===== src/rtl/cop0_pkg.sv =====
`default_nettype none
// ============================================================================
//  Module      : cop0_pkg
//  Description : Shared constants and types for the system coprocessor 0:
//                register numbers, exception codes, Status/Cause bit
//                positions and the per-cycle event type.
//  Revision    : 1.0 - initial release
// ============================================================================
package cop0_pkg;

    // COP0 register numbers (rd field of MTC0/MFC0)
    localparam logic [4:0] REG_COUNT   = 5'd9;
    localparam logic [4:0] REG_COMPARE = 5'd11;
    localparam logic [4:0] REG_STATUS  = 5'd12;
    localparam logic [4:0] REG_CAUSE   = 5'd13;
    localparam logic [4:0] REG_EPC     = 5'd14;

    // ExcCode values
    localparam logic [4:0] EXC_INT  = 5'd0;
    localparam logic [4:0] EXC_ADEL = 5'd4;
    localparam logic [4:0] EXC_ADES = 5'd5;
    localparam logic [4:0] EXC_RI   = 5'd10;
    localparam logic [4:0] EXC_OV   = 5'd12;

    // Status bit positions
    localparam int STATUS_IE_BIT  = 0;
    localparam int STATUS_EXL_BIT = 1;
    localparam int STATUS_IM_LSB  = 8;

    // Cause bit positions
    localparam int CAUSE_EXC_LSB = 2;
    localparam int CAUSE_IP_LSB  = 8;
    localparam int CAUSE_TI_BIT  = 30;
    localparam int CAUSE_BD_BIT  = 31;

    // The single state-changing action selected in a cycle, by priority
    typedef enum logic [1:0] {
        EV_NONE = 2'd0,
        EV_TRAP = 2'd1,   // exception or interrupt
        EV_ERET = 2'd2,
        EV_MTC0 = 2'd3
    } cop0_event_e;

    // Packs the Cause register fields into their architectural positions
    function automatic logic [31:0] pack_cause(input logic       bd,
                                               input logic       ti,
                                               input logic [7:0] ip,
                                               input logic [4:0] exc_code);
        logic [31:0] v;
        v = '0;
        v[CAUSE_BD_BIT]                       = bd;
        v[CAUSE_TI_BIT]                       = ti;
        v[CAUSE_IP_LSB +: 8]                  = ip;
        v[CAUSE_EXC_LSB +: 5]                 = exc_code;
        return v;
    endfunction

endpackage
`default_nettype wire


===== src/rtl/cop0_timer.sv =====
`default_nettype none
// ============================================================================
//  Module      : cop0_timer
//  Description : Count/Compare pair. Count free-runs and wraps; an MTC0 to
//                Count overrides the increment. TI latches when Count equals
//                Compare and is cleared only by a Compare write.
//  Revision    : 1.0 - initial release
// ============================================================================
module cop0_timer (
    input  logic        i_clk,
    input  logic        i_rst_n,
    input  logic        i_count_we,
    input  logic        i_compare_we,
    input  logic [31:0] i_wdata,
    output logic [31:0] o_count,
    output logic [31:0] o_compare,
    output logic        o_ti
);

    logic [31:0] r_count;
    logic [31:0] r_compare;
    logic        r_ti;

    // Count: free-running increment with natural wrap, write takes precedence
    always_ff @(posedge i_clk or negedge i_rst_n) begin
        if (!i_rst_n) begin
            r_count <= '0;
        end else if (i_count_we) begin
            r_count <= i_wdata;
        end else begin
            r_count <= r_count + 32'd1;
        end
    end

    // Compare and TI: the match uses pre-edge values; a Compare write wins over a match
    always_ff @(posedge i_clk or negedge i_rst_n) begin
        if (!i_rst_n) begin
            r_compare <= '0;
            r_ti      <= 1'b0;
        end else if (i_compare_we) begin
            r_compare <= i_wdata;
            r_ti      <= 1'b0;
        end else if (r_count == r_compare) begin
            r_ti      <= 1'b1;
        end
    end

    assign o_count   = r_count;
    assign o_compare = r_compare;
    assign o_ti      = r_ti;

endmodule
`default_nettype wire


===== src/rtl/cop0_unit.sv =====
`default_nettype none
// ============================================================================
//  Module      : cop0_unit
//  Description : System coprocessor 0. Holds Status, Cause, EPC and the
//                timer, arbitrates exceptions, interrupts, ERET and MTC0,
//                and issues a registered one-cycle PC redirect to fetch.
//  Revision    : 1.0 - initial release
// ============================================================================
module cop0_unit
    import cop0_pkg::*;
#(
    parameter logic [31:0] EXC_VECTOR = 32'h0000_0180
) (
    input  logic        i_clk,
    input  logic        i_rst_n,
    input  logic        i_mtc0,
    input  logic        i_mfc0,
    input  logic        i_eret,
    input  logic [4:0]  i_reg_addr,
    input  logic [31:0] i_wdata,
    output logic [31:0] o_rdata,
    input  logic        i_exc_valid,
    input  logic [4:0]  i_exc_code,
    input  logic [31:0] i_pc,
    input  logic        i_in_delay_slot,
    input  logic [5:0]  i_hw_int,
    output logic        o_redirect,
    output logic [31:0] o_redirect_pc,
    output logic        o_exl
);

    logic [7:0]  r_im;
    logic        r_exl;
    logic        r_ie;
    logic        r_bd;
    logic [4:0]  r_exc_code;
    logic [1:0]  r_sw_ip;
    logic [31:0] r_epc;
    logic        r_redirect;
    logic [31:0] r_redirect_pc;

    logic [31:0] w_count;
    logic [31:0] w_compare;
    logic        w_ti;
    logic [7:0]  w_ip;
    logic        w_int_pending;
    logic        w_wr;
    cop0_event_e w_event;

    // Hardware line 5 shares IP[7] with the timer
    assign w_ip          = {w_ti | i_hw_int[5], i_hw_int[4:0], r_sw_ip};
    assign w_int_pending = r_ie & ~r_exl & (|(w_ip & r_im));

    // Select the one action this cycle: exception/interrupt, then ERET, then MTC0
    always_comb begin
        w_event = EV_NONE;
        if (i_exc_valid || w_int_pending) begin
            w_event = EV_TRAP;
        end else if (i_eret) begin
            w_event = EV_ERET;
        end else if (i_mtc0) begin
            w_event = EV_MTC0;
        end
    end

    assign w_wr = (w_event == EV_MTC0);

    cop0_timer u_timer (
        .i_clk        (i_clk),
        .i_rst_n      (i_rst_n),
        .i_count_we   (w_wr && (i_reg_addr == REG_COUNT)),
        .i_compare_we (w_wr && (i_reg_addr == REG_COMPARE)),
        .i_wdata      (i_wdata),
        .o_count      (w_count),
        .o_compare    (w_compare),
        .o_ti         (w_ti)
    );

    // Status/Cause/EPC update and the registered redirect pulse
    always_ff @(posedge i_clk or negedge i_rst_n) begin
        if (!i_rst_n) begin
            r_im          <= '0;
            r_exl         <= 1'b1;
            r_ie          <= 1'b0;
            r_bd          <= 1'b0;
            r_exc_code    <= '0;
            r_sw_ip       <= '0;
            r_epc         <= '0;
            r_redirect    <= 1'b0;
            r_redirect_pc <= '0;
        end else begin
            r_redirect <= 1'b0;
            case (w_event)
                EV_TRAP: begin
                    // A nested trap keeps the EPC/BD of the outermost one
                    if (!r_exl) begin
                        r_epc <= i_in_delay_slot ? (i_pc - 32'd4) : i_pc;
                        r_bd  <= i_in_delay_slot;
                    end
                    r_exl         <= 1'b1;
                    r_exc_code    <= i_exc_valid ? i_exc_code : EXC_INT;
                    r_redirect    <= 1'b1;
                    r_redirect_pc <= EXC_VECTOR;
                end
                EV_ERET: begin
                    r_exl         <= 1'b0;
                    r_redirect    <= 1'b1;
                    r_redirect_pc <= r_epc;
                end
                EV_MTC0: begin
                    case (i_reg_addr)
                        REG_STATUS: begin
                            r_im  <= i_wdata[STATUS_IM_LSB +: 8];
                            r_exl <= i_wdata[STATUS_EXL_BIT];
                            r_ie  <= i_wdata[STATUS_IE_BIT];
                        end
                        REG_CAUSE: r_sw_ip <= i_wdata[CAUSE_IP_LSB +: 2];
                        REG_EPC:   r_epc   <= i_wdata;
                        default:   ;
                    endcase
                end
                default: ;
            endcase
        end
    end

    // MFC0 read port: current register contents, zero when not reading
    always_comb begin
        o_rdata = '0;
        if (i_mfc0) begin
            case (i_reg_addr)
                REG_COUNT:   o_rdata = w_count;
                REG_COMPARE: o_rdata = w_compare;
                REG_STATUS:  o_rdata = {16'd0, r_im, 6'd0, r_exl, r_ie};
                REG_CAUSE:   o_rdata = pack_cause(r_bd, w_ti, w_ip, r_exc_code);
                REG_EPC:     o_rdata = r_epc;
                default:     o_rdata = '0;
            endcase
        end
    end

    assign o_redirect    = r_redirect;
    assign o_redirect_pc = r_redirect_pc;
    assign o_exl         = r_exl;

endmodule
`default_nettype wire

===== config.mk =====
export PLATFORM = ihp-sg13g2
export DESIGN_NAME = cop0_unit
export DESIGN_NICKNAME = d
export VERILOG_FILES = /design/src/rtl/cop0_pkg.sv /design/src/rtl/cop0_timer.sv /design/src/rtl/cop0_unit.sv
export SDC_FILE = /design/constraint.sdc
export NUM_CORES = 1
export LEC_CHECK = 0
export BUFFER_PORTS_ARGS = -buffer_cell sg13g2_buf_2
export CELL_PAD_IN_SITES_DETAIL_PLACEMENT = 0
export CELL_PAD_IN_SITES_GLOBAL_PLACEMENT = 1
export CORE_ASPECT_RATIO = 1.4
export CORE_UTILIZATION = 30
export CTS_BUF_LIST = sg13g2_buf_8 sg13g2_buf_16
export DETAILED_ROUTE_END_ITERATION = 6
export PLACE_DENSITY_LB_ADDON = 0.25
export SYNTH_ARGS = -nofsm -noshare
export SYNTH_HDL_FRONTEND = slang
export SYNTH_SLANG_ARGS = --single-unit

===== constraint.sdc =====
create_clock -name i_clk -period 1.29 [get_ports i_clk]
set_input_delay 0.129 -clock i_clk [delete_from_list [all_inputs] [get_ports i_clk]]
set_output_delay 0.129 -clock i_clk [all_outputs]
set_load 0.005 [all_outputs]

* Yosys cells after proc, flatten, opt, wreduce, memory -nomap -nowiden
Index checks and enable logic that the tools add are counted.
** Word-level totals
- Register bits :: 148
- Bits of input ports :: 87
- Output and inout port bits :: 66
- Word-level logic and storage cells :: 62
** Operators by class
- Add/sub/neg operators :: 2
- Equal/unequal tests :: 12
- Multiplexer cells :: 17
- Bitwise operators :: 5
- Reduce and logical (&&, ||, !) cells :: 14
** Operators with widths (count)
- two-way mux 32 bit :: 5
- case mux 32 bit (5 select lines) :: 1
- case mux 32 bit (2 select lines) :: 2
- adder 32 x 1 -> 32 bit (second input constant) :: 1
- equality test 32 bit :: 1
- subtractor 32 x 3 -> 32 bit (second input constant) :: 1
- equality test 5 x 4 -> 1 bit (second input constant) :: 5
- AND 8 bit :: 1
- AND reduction 2 bit :: 4
- OR reduction 8 bit :: 1
- two-way mux 2 bit :: 3
- nonzero test 2 bit :: 3
- two-way mux 5 bit :: 1
- equality test 2 bit (second input constant) :: 2
- two-way mux 1 bit :: 4
- inequality test 2 x 1 -> 1 bit (second input constant) :: 2
- case mux 1 bit (3 select lines) :: 1
- AND reduction 3 bit :: 1
- nonzero test 3 bit :: 1
- AND 1 bit :: 2
- equality test 2 x 1 -> 1 bit (second input constant) :: 1
- logical AND 1 bit :: 2
- inequality test 2 bit (second input constant) :: 1
- OR reduction 2 bit :: 1
- other kinds (3) :: 3

* Depth between registers and ports, before layout
Gate-level depths: netlist (run 1).
- Depth in word-level cells :: 9
- Depth in mapped cells :: 11
- Gate-level depth less buffers :: 6

* By module
Synthesis (run 1) repeated with hierarchy kept, for this count alone.
** Unflattened totals
- Cell total of the unflattened synthesis :: 902
- Area total of the unflattened synthesis :: 15535.7 um^2
** By module, submodules not included
- cop0_unit :: instances 1, cells an instance 601, area each 9584.5 um^2, seq. area each 4066.1 um^2
- cop0_timer :: instances 1, cells an instance 301, area each 5951.2 um^2, seq. area each 3184.3 um^2

* Worst setup path after synthesis (run 1)
Ideal clock, no wire load.
- Path kind :: flip-flop to flip-flop
- Start point :: register u_timer.r_count[3] (netlist: u_timer.o_count[3])
- End point :: register u_timer.r_count[25] (netlist: u_timer.o_count[25])
- Library setup time :: 128 ps
- Arrival :: 1255 ps
- Data required time :: 1162 ps
- Slack :: -92 ps
- Stages on the path, launching flop included :: 9
- Buffers on the path :: 2
- Period minus slack after synthesis :: 1382 ps
- Cells stage by stage :: dfrbpq_1 > buf_8 > nand4_1 > nor4_2 > and3_1 > buf_8 > nand4_1 > xor2_1 > o21ai_1
** On the way
- Word-level cells in the longest chain between the ends :: 2
** RTL lines
- start: declaration :: line cop0_timer.sv:20 : logic [31:0] r_count;
- start signal: assignment :: line cop0_timer.sv:29 : r_count <= i_wdata;
- start signal: assignment :: line cop0_timer.sv:31 : r_count <= r_count + 32'd1;
- adder 32 x 1 -> 32 bit :: line cop0_timer.sv:31
- two-way mux 32 bit :: line cop0_timer.sv:28 : end else if (i_count_we) begin
No other way between the ends.
A chain may end at the register's enable or synchronous reset.

* Worst setup path in the final report (run 1)
- Start point :: register u_timer.r_count[3] (netlist: u_timer.o_count[3])
- End point :: register u_timer.r_count[17] (netlist: u_timer.o_count[17])
The elaborated chain is that of the path after synthesis.

==> results of run 1 <==
area by class of cell:
| type | count | area (um2) |
|---|---|---|
| fill | 3150 | 29330 |
| multi-input combinational | 658 | 7726 |
| sequential | 148 | 7276 |
| timing repair buffer | 475 | 5695 |
| clock buffer | 49 | 1504 |
| inverter | 34 | 192.3 |
| clock inverter | 12 | 65.32 |
power by group through the flow:
stage	clock (mW)	sequential [mW]	combinational, mW
after floorplan	0	7.54	1.47
after global placement	0	7.76	2.11
after detailed placement	0	7.77	2.11
after CTS	5.42	7.73	2.34
after global routing	5.65	7.81	2.70
final	5.39	7.74	2.48
worst max-delay path: cells and delay by family, from the launching register on:
kind,cells,cell delay (ns)
buf+inv,4,0.44
simple gates,4,0.47
compound gates,1,0.09
xor+xnor,1,0.10
flops,1,0.19
how the worst max path moves through the flow:
stage	startpoint	endpoint	depth (start not counted)
after floorplan	u_timer.o_count[4]$_DFF_PN0_	u_timer.o_count[25]$_DFF_PN0_	8
after global placement	i_mtc0	r_epc[24]$_DFFE_PN0P_	10
after detailed placement	i_mtc0	r_epc[30]$_DFFE_PN0P_	10
after CTS	u_timer.o_count[14]$_DFF_PN0_	o_rdata[14]	7
after global routing	u_timer.o_ti$_DFFE_PN0P_	r_epc[14]$_DFFE_PN0P_	10
final	u_timer.o_count[3]$_DFF_PN0_	u_timer.o_count[17]$_DFF_PN0_	10
kinds of logic after synthesis:
kind of cell	count (synthesis)	synth area share (%)
and+or+nand+nor	297	16.68
DFF	148	46.24
muxes	101	11.69
AOI/OAI and AO/OA	177	11.13
buffers and inverters	119	6.573
xor gates and xnor gates	83	7.684
timing repair:
item,CTS,global route
setup endpoints to repair,110,174
endpoints found under the hold margin,65,0
resized for setup,79,139
pin swaps,36,77
hold buffers,37,0
setup buffers,29,20
cell usage in the layout (no fill, tap or decap), types with 3 or more instances in the layout:
cell type / instances
or4_1: 6
and2_1: 7
a21oi_2: 7
and4_1: 5
mux2_1: 101
and3_2: 3
dfrbpq_1: 134
nor4_2: 5
nand2b_1: 6
nand3_1: 14
dlygate4sd3_1: 37
inv_1: 44
a221oi_1: 10
nor2b_1: 36
a21o_1: 3
a21oi_1: 40
nor4_1: 13
buf_1: 150
nand2_2: 26
xnor2_1: 26
a22oi_1: 40
buf_4: 22
buf_8: 78
o21ai_1: 76
nor3_1: 8
buf_16: 33
nor2_2: 38
buf_2: 204
nand2_1: 67
nor2_1: 29
nor3_2: 7
nand4_1: 16
xor2_1: 57
or2_1: 4
dfrbpq_2: 14
metrics by stage:
step	worst slack [ns]	setup TNS (ns)	utilization [%]	cell area, um2
after floorplan	-0.05438	-0.1408	-	15710
after global routing	-0.2147	-18.97	43.37	22460
final	-0.1152	-6.994	43.37	22460
after detailed placement	-0.3333	-12.04	35.83	18550
after global placement	-0.1915	-10.30	35.81	18550
after CTS	-0.1067	-6.225	41.31	21400
per-layer routing:
layer / global-route usage, % / vias to the layer above
Metal1: - / 4212
Metal4: 0.1538 / 0
Metal5: 0 / -
Metal2: 22.76 / 3831
Metal3: 12.08 / 145
registers in the layout, indices dropped and copies added (netlist names):
signal	cells
r_sw_ip	2
o_exl	1
r_exc_code	5
u_timer.o_count	32
o_redirect	1
u_timer.o_ti	1
u_timer.o_compare	32
o_redirect_pc	32
r_bd	1
r_ie	1
r_epc	32
r_im	8
==> flow_summary.toml, run 1 <==
[cts]
cts_tree = "built"
clk_pin_slew_worst_paths_ns = 0.03
htreeDepth = 5
cts.sinks = 148
cts_buffer_depth = 3
insertion_delay_ns = 0.37
cts-root-buf = "buf_8"
cts_buffers = 49

[logic_synthesis]
synth.net_count = 1012
ys_ff_latch = 148
yosys.cell_count.top_type = "dfrbpq_1"
ys.warnings.count = 1
synth.distinct_cells = 32
ys_top_cells_by_count = "dfrbpq_1, mux2_1, nand2_1"
synth_top_area_share_pct = 46.24
yosysSeqAreaShare_pct = 46.24
synth_flop_cell = "dfrbpq_1"
synth_area_per_cell_um2 = 16.95
synth.area.top_cells = "dfrbpq_1, mux2_1, xor2_1, o21ai_1, nand2_1"
syn_area_um2 = 15680
postSynthCellCount = 925
synth_top_area_cell = "dfrbpq_1"

[timing]
maxSlewViolCount = 0
layout_min_cycle_time_ns = 1.405
relSlewSlack_pct = 87.47
fin_crit_sh_pct = 108.9
worst_slack_ns = -0.1152
worstMarginPinSlew_ns = 0.3143
skew_ns = 0.005901
drv_fanout = 1
max_freq_mhz = 711.6
timing.hold.ws_ns = 0.04332
rsz0062_at_grt = "true"
setup_viol = 91
hold_viol = 0

[power_and_ir_drop]
combinationalPowerShare_pct = 15.9
seqPwrFrac_pct = 49.6
swShare_pct = 21.20
clockPowerShare_pct = 34.5
peakVddDrop_mv = 16.39
switchingPower_mw = 3.310
powerDensity_nw_per_um2 = 695.1
report.power.total_mw = 15.61
internal_power_mw = 12.30
p_leak_nw = 2013

[critical_path]
crit_path_end_kind = "flip-flop"
critPathLaunchType = "flip-flop"
crit_arrival_ns = 1.65
reg2reg_depth = 10
critPathRequiredTime_ns = 1.53
slowest_stage = "dfrbpq_1"
r2r_start = "u_timer.o_count[3]$_DFF_PN0_"
crit_path_max_fanout = 4
cpPeakStageDelay_ns = 0.19
path_cells = "nand4_1 -> buf_2 -> nor4_2 -> buf_2 -> buf_2 -> and3_2 -> buf_2 -> nand2_2 -> xor2_1 -> o21ai_1"
ff2ff_setup_slack_ns = -0.12
path_class = "flip-flop to flip-flop"
crit_top_cell = "buf_2"
reg2reg_to = "u_timer.o_count[17]$_DFF_PN0_"

[placed_design]
port_buffers = 152
gp_congestion = 0.5117
dp_cells = 1233
dp_hpwl_um = 36700

[global_routing]
grt_max_degree = 17
grt_pass1_vias = 8604
antenna_found_initial = 0
track_usage_pct = 8.496
grt_pass1_wl_um = 65180
grt_overflow = 0

[floorplanning]
ios = 153
die_area_um2 = 69720
start_util_pct = 30.28
die_w_um = 228.2
taps = 0
core_area_um2 = 51790
fp.dieH_um = 305.5
rows = 71

[run_status]
status = "complete, but fails checks"
violations = "max-fanout violations, negative setup slack"

[routing]
viasPerCell = 5.951
drt_iter0_drc = 472
dr_wl_metal3_um = 17800
drc = 0
ant_nets = 0
top_layer = "Metal4"
post_drt_wl_per_cell_um = 33.09
firstDrtPassIters = 5
routed-wl-metal4_um = 1442
wirelength_um = 45530
drt-metal2-wl_um = 26290
via_count = 8188

[finish]
instances_no_fill = 1376
antenna_cells = 0
layout-drive-gt1-share_pct = 32.12
syn_to_final_growth_pct = 43.23
fin_nets = 1453

[min_path]
min_path_cells = 3
min-delay-start = "i_in_delay_slot"
hp-class = "input pin to flip-flop"
min_to = "r_bd$_DFFE_PN0P_"

[job]
drv_cap = 0
Power figures use the tool's default switching activity.
==> run 2: changes to the inputs <==
--- a/config.mk
+++ b/config.mk
@@ -13,6 +13,7 @@
 export CTS_BUF_LIST = sg13g2_buf_8 sg13g2_buf_16
 export DETAILED_ROUTE_END_ITERATION = 6
 export PLACE_DENSITY_LB_ADDON = 0.25
+export SETUP_SLACK_MARGIN = 0.02
 export SYNTH_ARGS = -nofsm -noshare
 export SYNTH_HDL_FRONTEND = slang
 export SYNTH_SLANG_ARGS = --single-unit
==> run 2 against run 1 <==
The flow still finishes with violations (max-fanout violations, negative setup slack); sequential cell count did not move; non-clock buffer count fell by 11; via count fell by 1.5%; clock skew fell by 0.0015 ns; critical path depth fell by 1; count of clock-buffer cells in the layout did not move; global-route usage rose by 0.059 points; clock power barely moved; largest power group unchanged.
==> flow_summary.toml, run 2 (synthesis gave the netlist of run 1 again) <==
[finish]
layout_common_cells = "buf_2, dfrbpq_1, buf_1"
layout-drive-gt1-share_pct = 32.60
seqCellArea_um2 = 7265
nFillCells = 3141
multi_input_area_um2 = 7731
syn_to_final_growth_pct = 44.80
antenna_cells = 0
final_common_cell = "buf_2"
fin_nets = 1442

[critical_path]
path_cells = "o21ai_1 -> and4_2 -> a21o_2 -> buf_8 -> buf_8 -> buf_8 -> nand2_1 -> o21ai_1 -> mux2_1"
slowest_stage = "and4_2"
critPathRequiredTime_ns = 1.54
crit_top_cell = "buf_8"
crit_path_end_kind = "flip-flop"
cpPeakStageDelay_ns = 0.24
ff2ff_setup_slack_ns = -0.09
crit_arrival_ns = 1.63
path_class = "flip-flop to flip-flop"
crit_path_max_fanout = 7
critPathLaunchType = "flip-flop"

[cts]
htreeDepth = 5
insertion_delay_ns = 0.38
clk_pin_slew_worst_paths_ns = 0.03
cts.sinks = 148
cts-root-buf = "buf_8"
cts_buffer_depth = 3
cts_buffers = 49
cts_tree = "built"

[timing]
worst_slack_ns = -0.09078
timing.hold.ws_ns = 0.05525
hold_viol = 0
fin_crit_sh_pct = 107.0
skew_ns = 0.004420
maxSlewViolCount = 0
worstMarginPinSlew_ns = 0.2766
relSlewSlack_pct = 88.97
setup_viol = 101
layout_min_cycle_time_ns = 1.381
rsz0062_at_grt = "true"
drv_fanout = 1
max_freq_mhz = 724.2

[floorplanning]
core_area_um2 = 51790
start_util_pct = 30.28
fp.dieH_um = 305.5
die_area_um2 = 69720
ios = 153
rows = 71
taps = 0
die_w_um = 228.2

[job]
drv_cap = 0

[global_routing]
grt_pass1_wl_um = 65390
grt_max_degree = 17
grt_pass1_vias = 8430
antenna_found_initial = 0
track_usage_pct = 8.555
grt_overflow = 0

[routing]
drc = 0
ant_nets = 0
wirelength_um = 45770
drt_iter0_drc = 469
via_count = 8066
post_drt_wl_per_cell_um = 33.53
firstDrtPassIters = 5
viasPerCell = 5.909

[placed_design]
gp_congestion = 0.5173
port_buffers = 152
dp_worst_setup_slack_ns = -0.2039
dp_hpwl_um = 36520

[power_and_ir_drop]
p_leak_nw = 2009
powerDensity_nw_per_um2 = 693.6
peakVddDrop_mv = 15.38

[min_path]
hp-class = "input pin to flip-flop"

[run_status]
status = "complete, but fails checks"
violations = "max-fanout violations, negative setup slack"
run 2: cell count changes in the layout (fill, tap and decap cells not counted), moves of 2 or more:
cell and delta:
buf_2 +2, dfrbpq_2 -6, buf_1 -17, nand2_1 -6, nor2_2 -2, nor2_1 +2
nand2_2 +6, buf_16 +8, buf_4 -9, dfrbpq_1 +6, buf_8 +5
run 2: metrics by stage:
step                      setup TNS [ns]  total power [mW]  util (%)  instances  cell area, um2
after floorplan                  -0.1537             9.006         -        925           15710
after global placement            -8.379             9.879     36.03       1229           18660
after detailed placement          -10.62             9.886     36.03       1229           18660
after CTS                         -4.332             15.58     41.94       1348           21720
after global routing              -13.41             16.31     43.84       1365           22710
final                             -5.291             15.75     43.84       1365           22710
run 2: what timing repair did:
item | CTS | global route
resized for setup | 106 | 126
setup buffers | 21 | 21
hold buffers | 37 | 0
gates cloned | 0 | 0
setup endpoints to repair | 137 | 177
pin swaps | 23 | 71
hold endpoints to repair | 66 | 0
run 2: worst paths after layout:
check                                                  start                                end  cells after the start
hold / removal                               i_in_delay_slot                   r_bd$_DFFE_PN0P_                      3
max in group asynchronous                            i_rst_n      o_redirect_pc[22]$_DFFE_PN0P_                      3
hold reg to reg            u_timer.o_compare[31]$_DFFE_PN0P_  u_timer.o_compare[31]$_DFFE_PN0P_                      2
min in group asynchronous                            i_rst_n  u_timer.o_compare[14]$_DFFE_PN0P_                      1
setup / recovery                    u_timer.o_ti$_DFFE_PN0P_              r_epc[11]$_DFFE_PN0P_                      9
setup reg to reg                    u_timer.o_ti$_DFFE_PN0P_              r_epc[11]$_DFFE_PN0P_                      9
run 2: where the power goes:
group	internal [mW]	switching [mW]	total, mW
combinational	1.45	1.16	2.62
clock	3.70	1.71	5.41
sequential	7.24	0.483	7.72
run 2: cell type report:
class | instances | area share (%)
clock buffer | 49 | 6.625
clock inverter | 12 | 0.2877
inverter | 34 | 0.8790
multi-input combinational | 658 | 34.05
sequential | 148 | 32.00
timing repair buffer | 464 | 26.16
run 2: worst max-delay path, delay by kind of cell (launching register included):
family                 cells  cell delay (ns)
and+or+nand+nor            2             0.30
buffers and inverters      3             0.26
muxes                      1             0.13
DFF                        1             0.19
AOI/OAI and AO/OA          3             0.38
run 2: layer usage:
layer,global-route usage (%),up-vias,wire (um)
Metal5,0,-,6
Metal4,0.3076,2,1469
Metal3,11.99,149,17790
Metal1,-,4187,-
Metal2,22.98,3728,26500
==> run 3: changes to the inputs <==
--- a/config.mk
+++ b/config.mk
@@ -14,6 +14,8 @@
 export DETAILED_ROUTE_END_ITERATION = 6
 export PLACE_DENSITY_LB_ADDON = 0.25
 export SETUP_SLACK_MARGIN = 0.02
+export SKIP_LAST_GASP = 1
+export SLEW_MARGIN = 20
 export SYNTH_ARGS = -nofsm -noshare
 export SYNTH_HDL_FRONTEND = slang
 export SYNTH_SLANG_ARGS = --single-unit
==> run 3 against run 2 <==
First-iteration DRC count increased by 2.8%; clock skew about the same; final area down 1.2%; clock power about the same; highest routed layer unchanged; sequential power barely moved; the flow still finishes with violations (max-fanout violations, negative setup slack); register-to-register slack gained 0.02 ns; combinational power fell by 3%; largest power group unchanged; maximum frequency rose by 1.5%.
==> flow_summary.toml, run 3 (synthesis gave the netlist of run 1 again) <==
[critical_path]
cpLargestDelayFamily = "compound AO/OA/AOI/OAI gates"
crit_path_end_kind = "flip-flop"
path_class = "flip-flop to flip-flop"
crit_top_cell = "o21ai_1"
crit_arrival_ns = 1.61
slowest_stage = "and4_2"
path_cells = "o21ai_1 -> and4_2 -> a21o_2 -> nand2_2 -> o21ai_1 -> buf_8 -> buf_16 -> mux2_1"
crit_path_max_fanout = 8
path_buf_inv = 2
cpPeakStageDelay_ns = 0.23
critPathLaunchType = "flip-flop"
critPathRequiredTime_ns = 1.54

[routing]
post_drt_wl_per_cell_um = 33.63
dr_wl_metal3_um = 17830
drt_iter0_drc = 482
routed-wl-metal4_um = 1531
firstDrtPassIters = 5
wirelength_um = 45800
via_count = 8072
drt-metal2-wl_um = 26420
ant_nets = 0
drc = 0
viasPerCell = 5.927

[timing]
hold_viol = 0
worst_slack_ns = -0.06978
timing.hold.ws_ns = 0.06062
layout_min_cycle_time_ns = 1.360
rsz0062_at_grt = "true"
drv_fanout = 1
setup_viol = 93
relSlewSlack_pct = 88.75
maxSlewViolCount = 0
worstMarginPinSlew_ns = 0.2820
skew_ns = 0.004605
fin_crit_sh_pct = 105.4
max_freq_mhz = 735.4

[floorplanning]
start_util_pct = 30.28
die_area_um2 = 69720
core_area_um2 = 51790
ios = 153
taps = 0
fp.dieH_um = 305.5
rows = 71
die_w_um = 228.2

[placed_design]
dp_cells = 1229
gp_congestion = 0.5173
dp_hpwl_um = 36520
port_buffers = 152

[cts]
cts_buffers = 49
htreeDepth = 5
cts_buffer_depth = 3
clk_pin_slew_worst_paths_ns = 0.03
cts_tree = "built"
insertion_delay_ns = 0.38
cts-root-buf = "buf_8"
cts.sinks = 148

[finish]
layout_common_cells = "buf_2, buf_1, dfrbpq_1"
fin_nets = 1439
instances_no_fill = 1362
antenna_cells = 0
syn_to_final_growth_pct = 43.00
final_common_cell = "buf_2"
utilization_pct = 43.30
layout-drive-gt1-share_pct = 30.76

[global_routing]
grt_pass1_wl_um = 65400
metal2_usage_pct = 23.01
grt_pass1_vias = 8436
track_usage_pct = 8.559
grt_overflow = 0
grt_max_degree = 17
antenna_found_initial = 0
busiest_layer = "Metal2"
gr-usage-metal3_pct = 11.98
use_metal4_pct = 0.3076

[run_status]
status = "complete, but fails checks"
violations = "max-fanout violations, negative setup slack"

[power_and_ir_drop]
p_leak_nw = 2020
peakVddDrop_mv = 15.84
report.power.total_mw = 15.66
powerDensity_nw_per_um2 = 698.4

[min_path]
hp-class = "input pin to flip-flop"

[job]
drv_cap = 0
==> run 3: per-layer routing <==
metal	vias to the layer above	share of wire, %
Metal4	4	3.3
Metal2	3734	58
Metal5	-	0.039
Metal1	4177	-
Metal3	157	39
==> run 3: final cells by class <==
class,count,area [um2]
Clock buffer,49,1504
Inverter,34,188.7
Timing Repair Buffer,461,5712
Clock inverter,12,65.32
Sequential cell,148,7263
Fill cell,3151,29360
Multi-Input combinational cell,658,7689
==> run 3: stage by stage <==
stage / setup TNS (ns) / area (um2) / setup slack, ns
6_report: -3.557 / 22420 / -0.06978
5_1_grt: -12.89 / 22420 / -0.1789
4_1_cts: -4.424 / 21630 / -0.1136
3_5_place_dp: -10.62 / 18660 / -0.2039
3_3_place_gp: -8.379 / 18660 / -0.1792
2_1_floorplan: -0.1537 / 15710 / -0.05438
==> run 3: worst paths after layout <==
path                                                          end  slack (ns)  depth (start not counted)                              start
worst max-delay path                         r_epc[8]$_DFFE_PN0P_       -0.07                          8           u_timer.o_ti$_DFFE_PN0P_
worst min-delay path                             r_bd$_DFFE_PN0P_        0.06                          3                    i_in_delay_slot
worst min register to register  u_timer.o_compare[31]$_DFFE_PN0P_        0.31                          2  u_timer.o_compare[31]$_DFFE_PN0P_
min in group asynchronous       u_timer.o_compare[14]$_DFFE_PN0P_        0.07                          1                            i_rst_n
worst max register to register               r_epc[8]$_DFFE_PN0P_       -0.07                          8           u_timer.o_ti$_DFFE_PN0P_
max in group asynchronous           o_redirect_pc[22]$_DFFE_PN0P_        0.79                          3                            i_rst_n
==> run 3: worst register-to-register path, stage by stage, from the launching register on <==
cell and delay, ns:
dfrbpq_2 0.19, o21ai_1 0.12, and4_2 0.23, a21o_2 0.19
nand2_2 0.06, o21ai_1 0.07, buf_8 0.15, buf_16 0.09
mux2_1 0.16
==> run 3: what timing repair did <==
item                                    in CTS  in global routing
hold endpoints to repair                    66                  0
endpoints found under the setup margin     137                177
resized for setup                           93                100
setup buffers                               21                 20
hold buffers                                37                  0
pin swaps                                   21                 55
==> run 3: power by group <==
part	switching, mW	internal (mW)	total, mW
Combinational	1.15	1.38	2.53
Sequential	0.479	7.24	7.72
Clock	1.71	3.70	5.42
Total	3.33	12.3	15.7
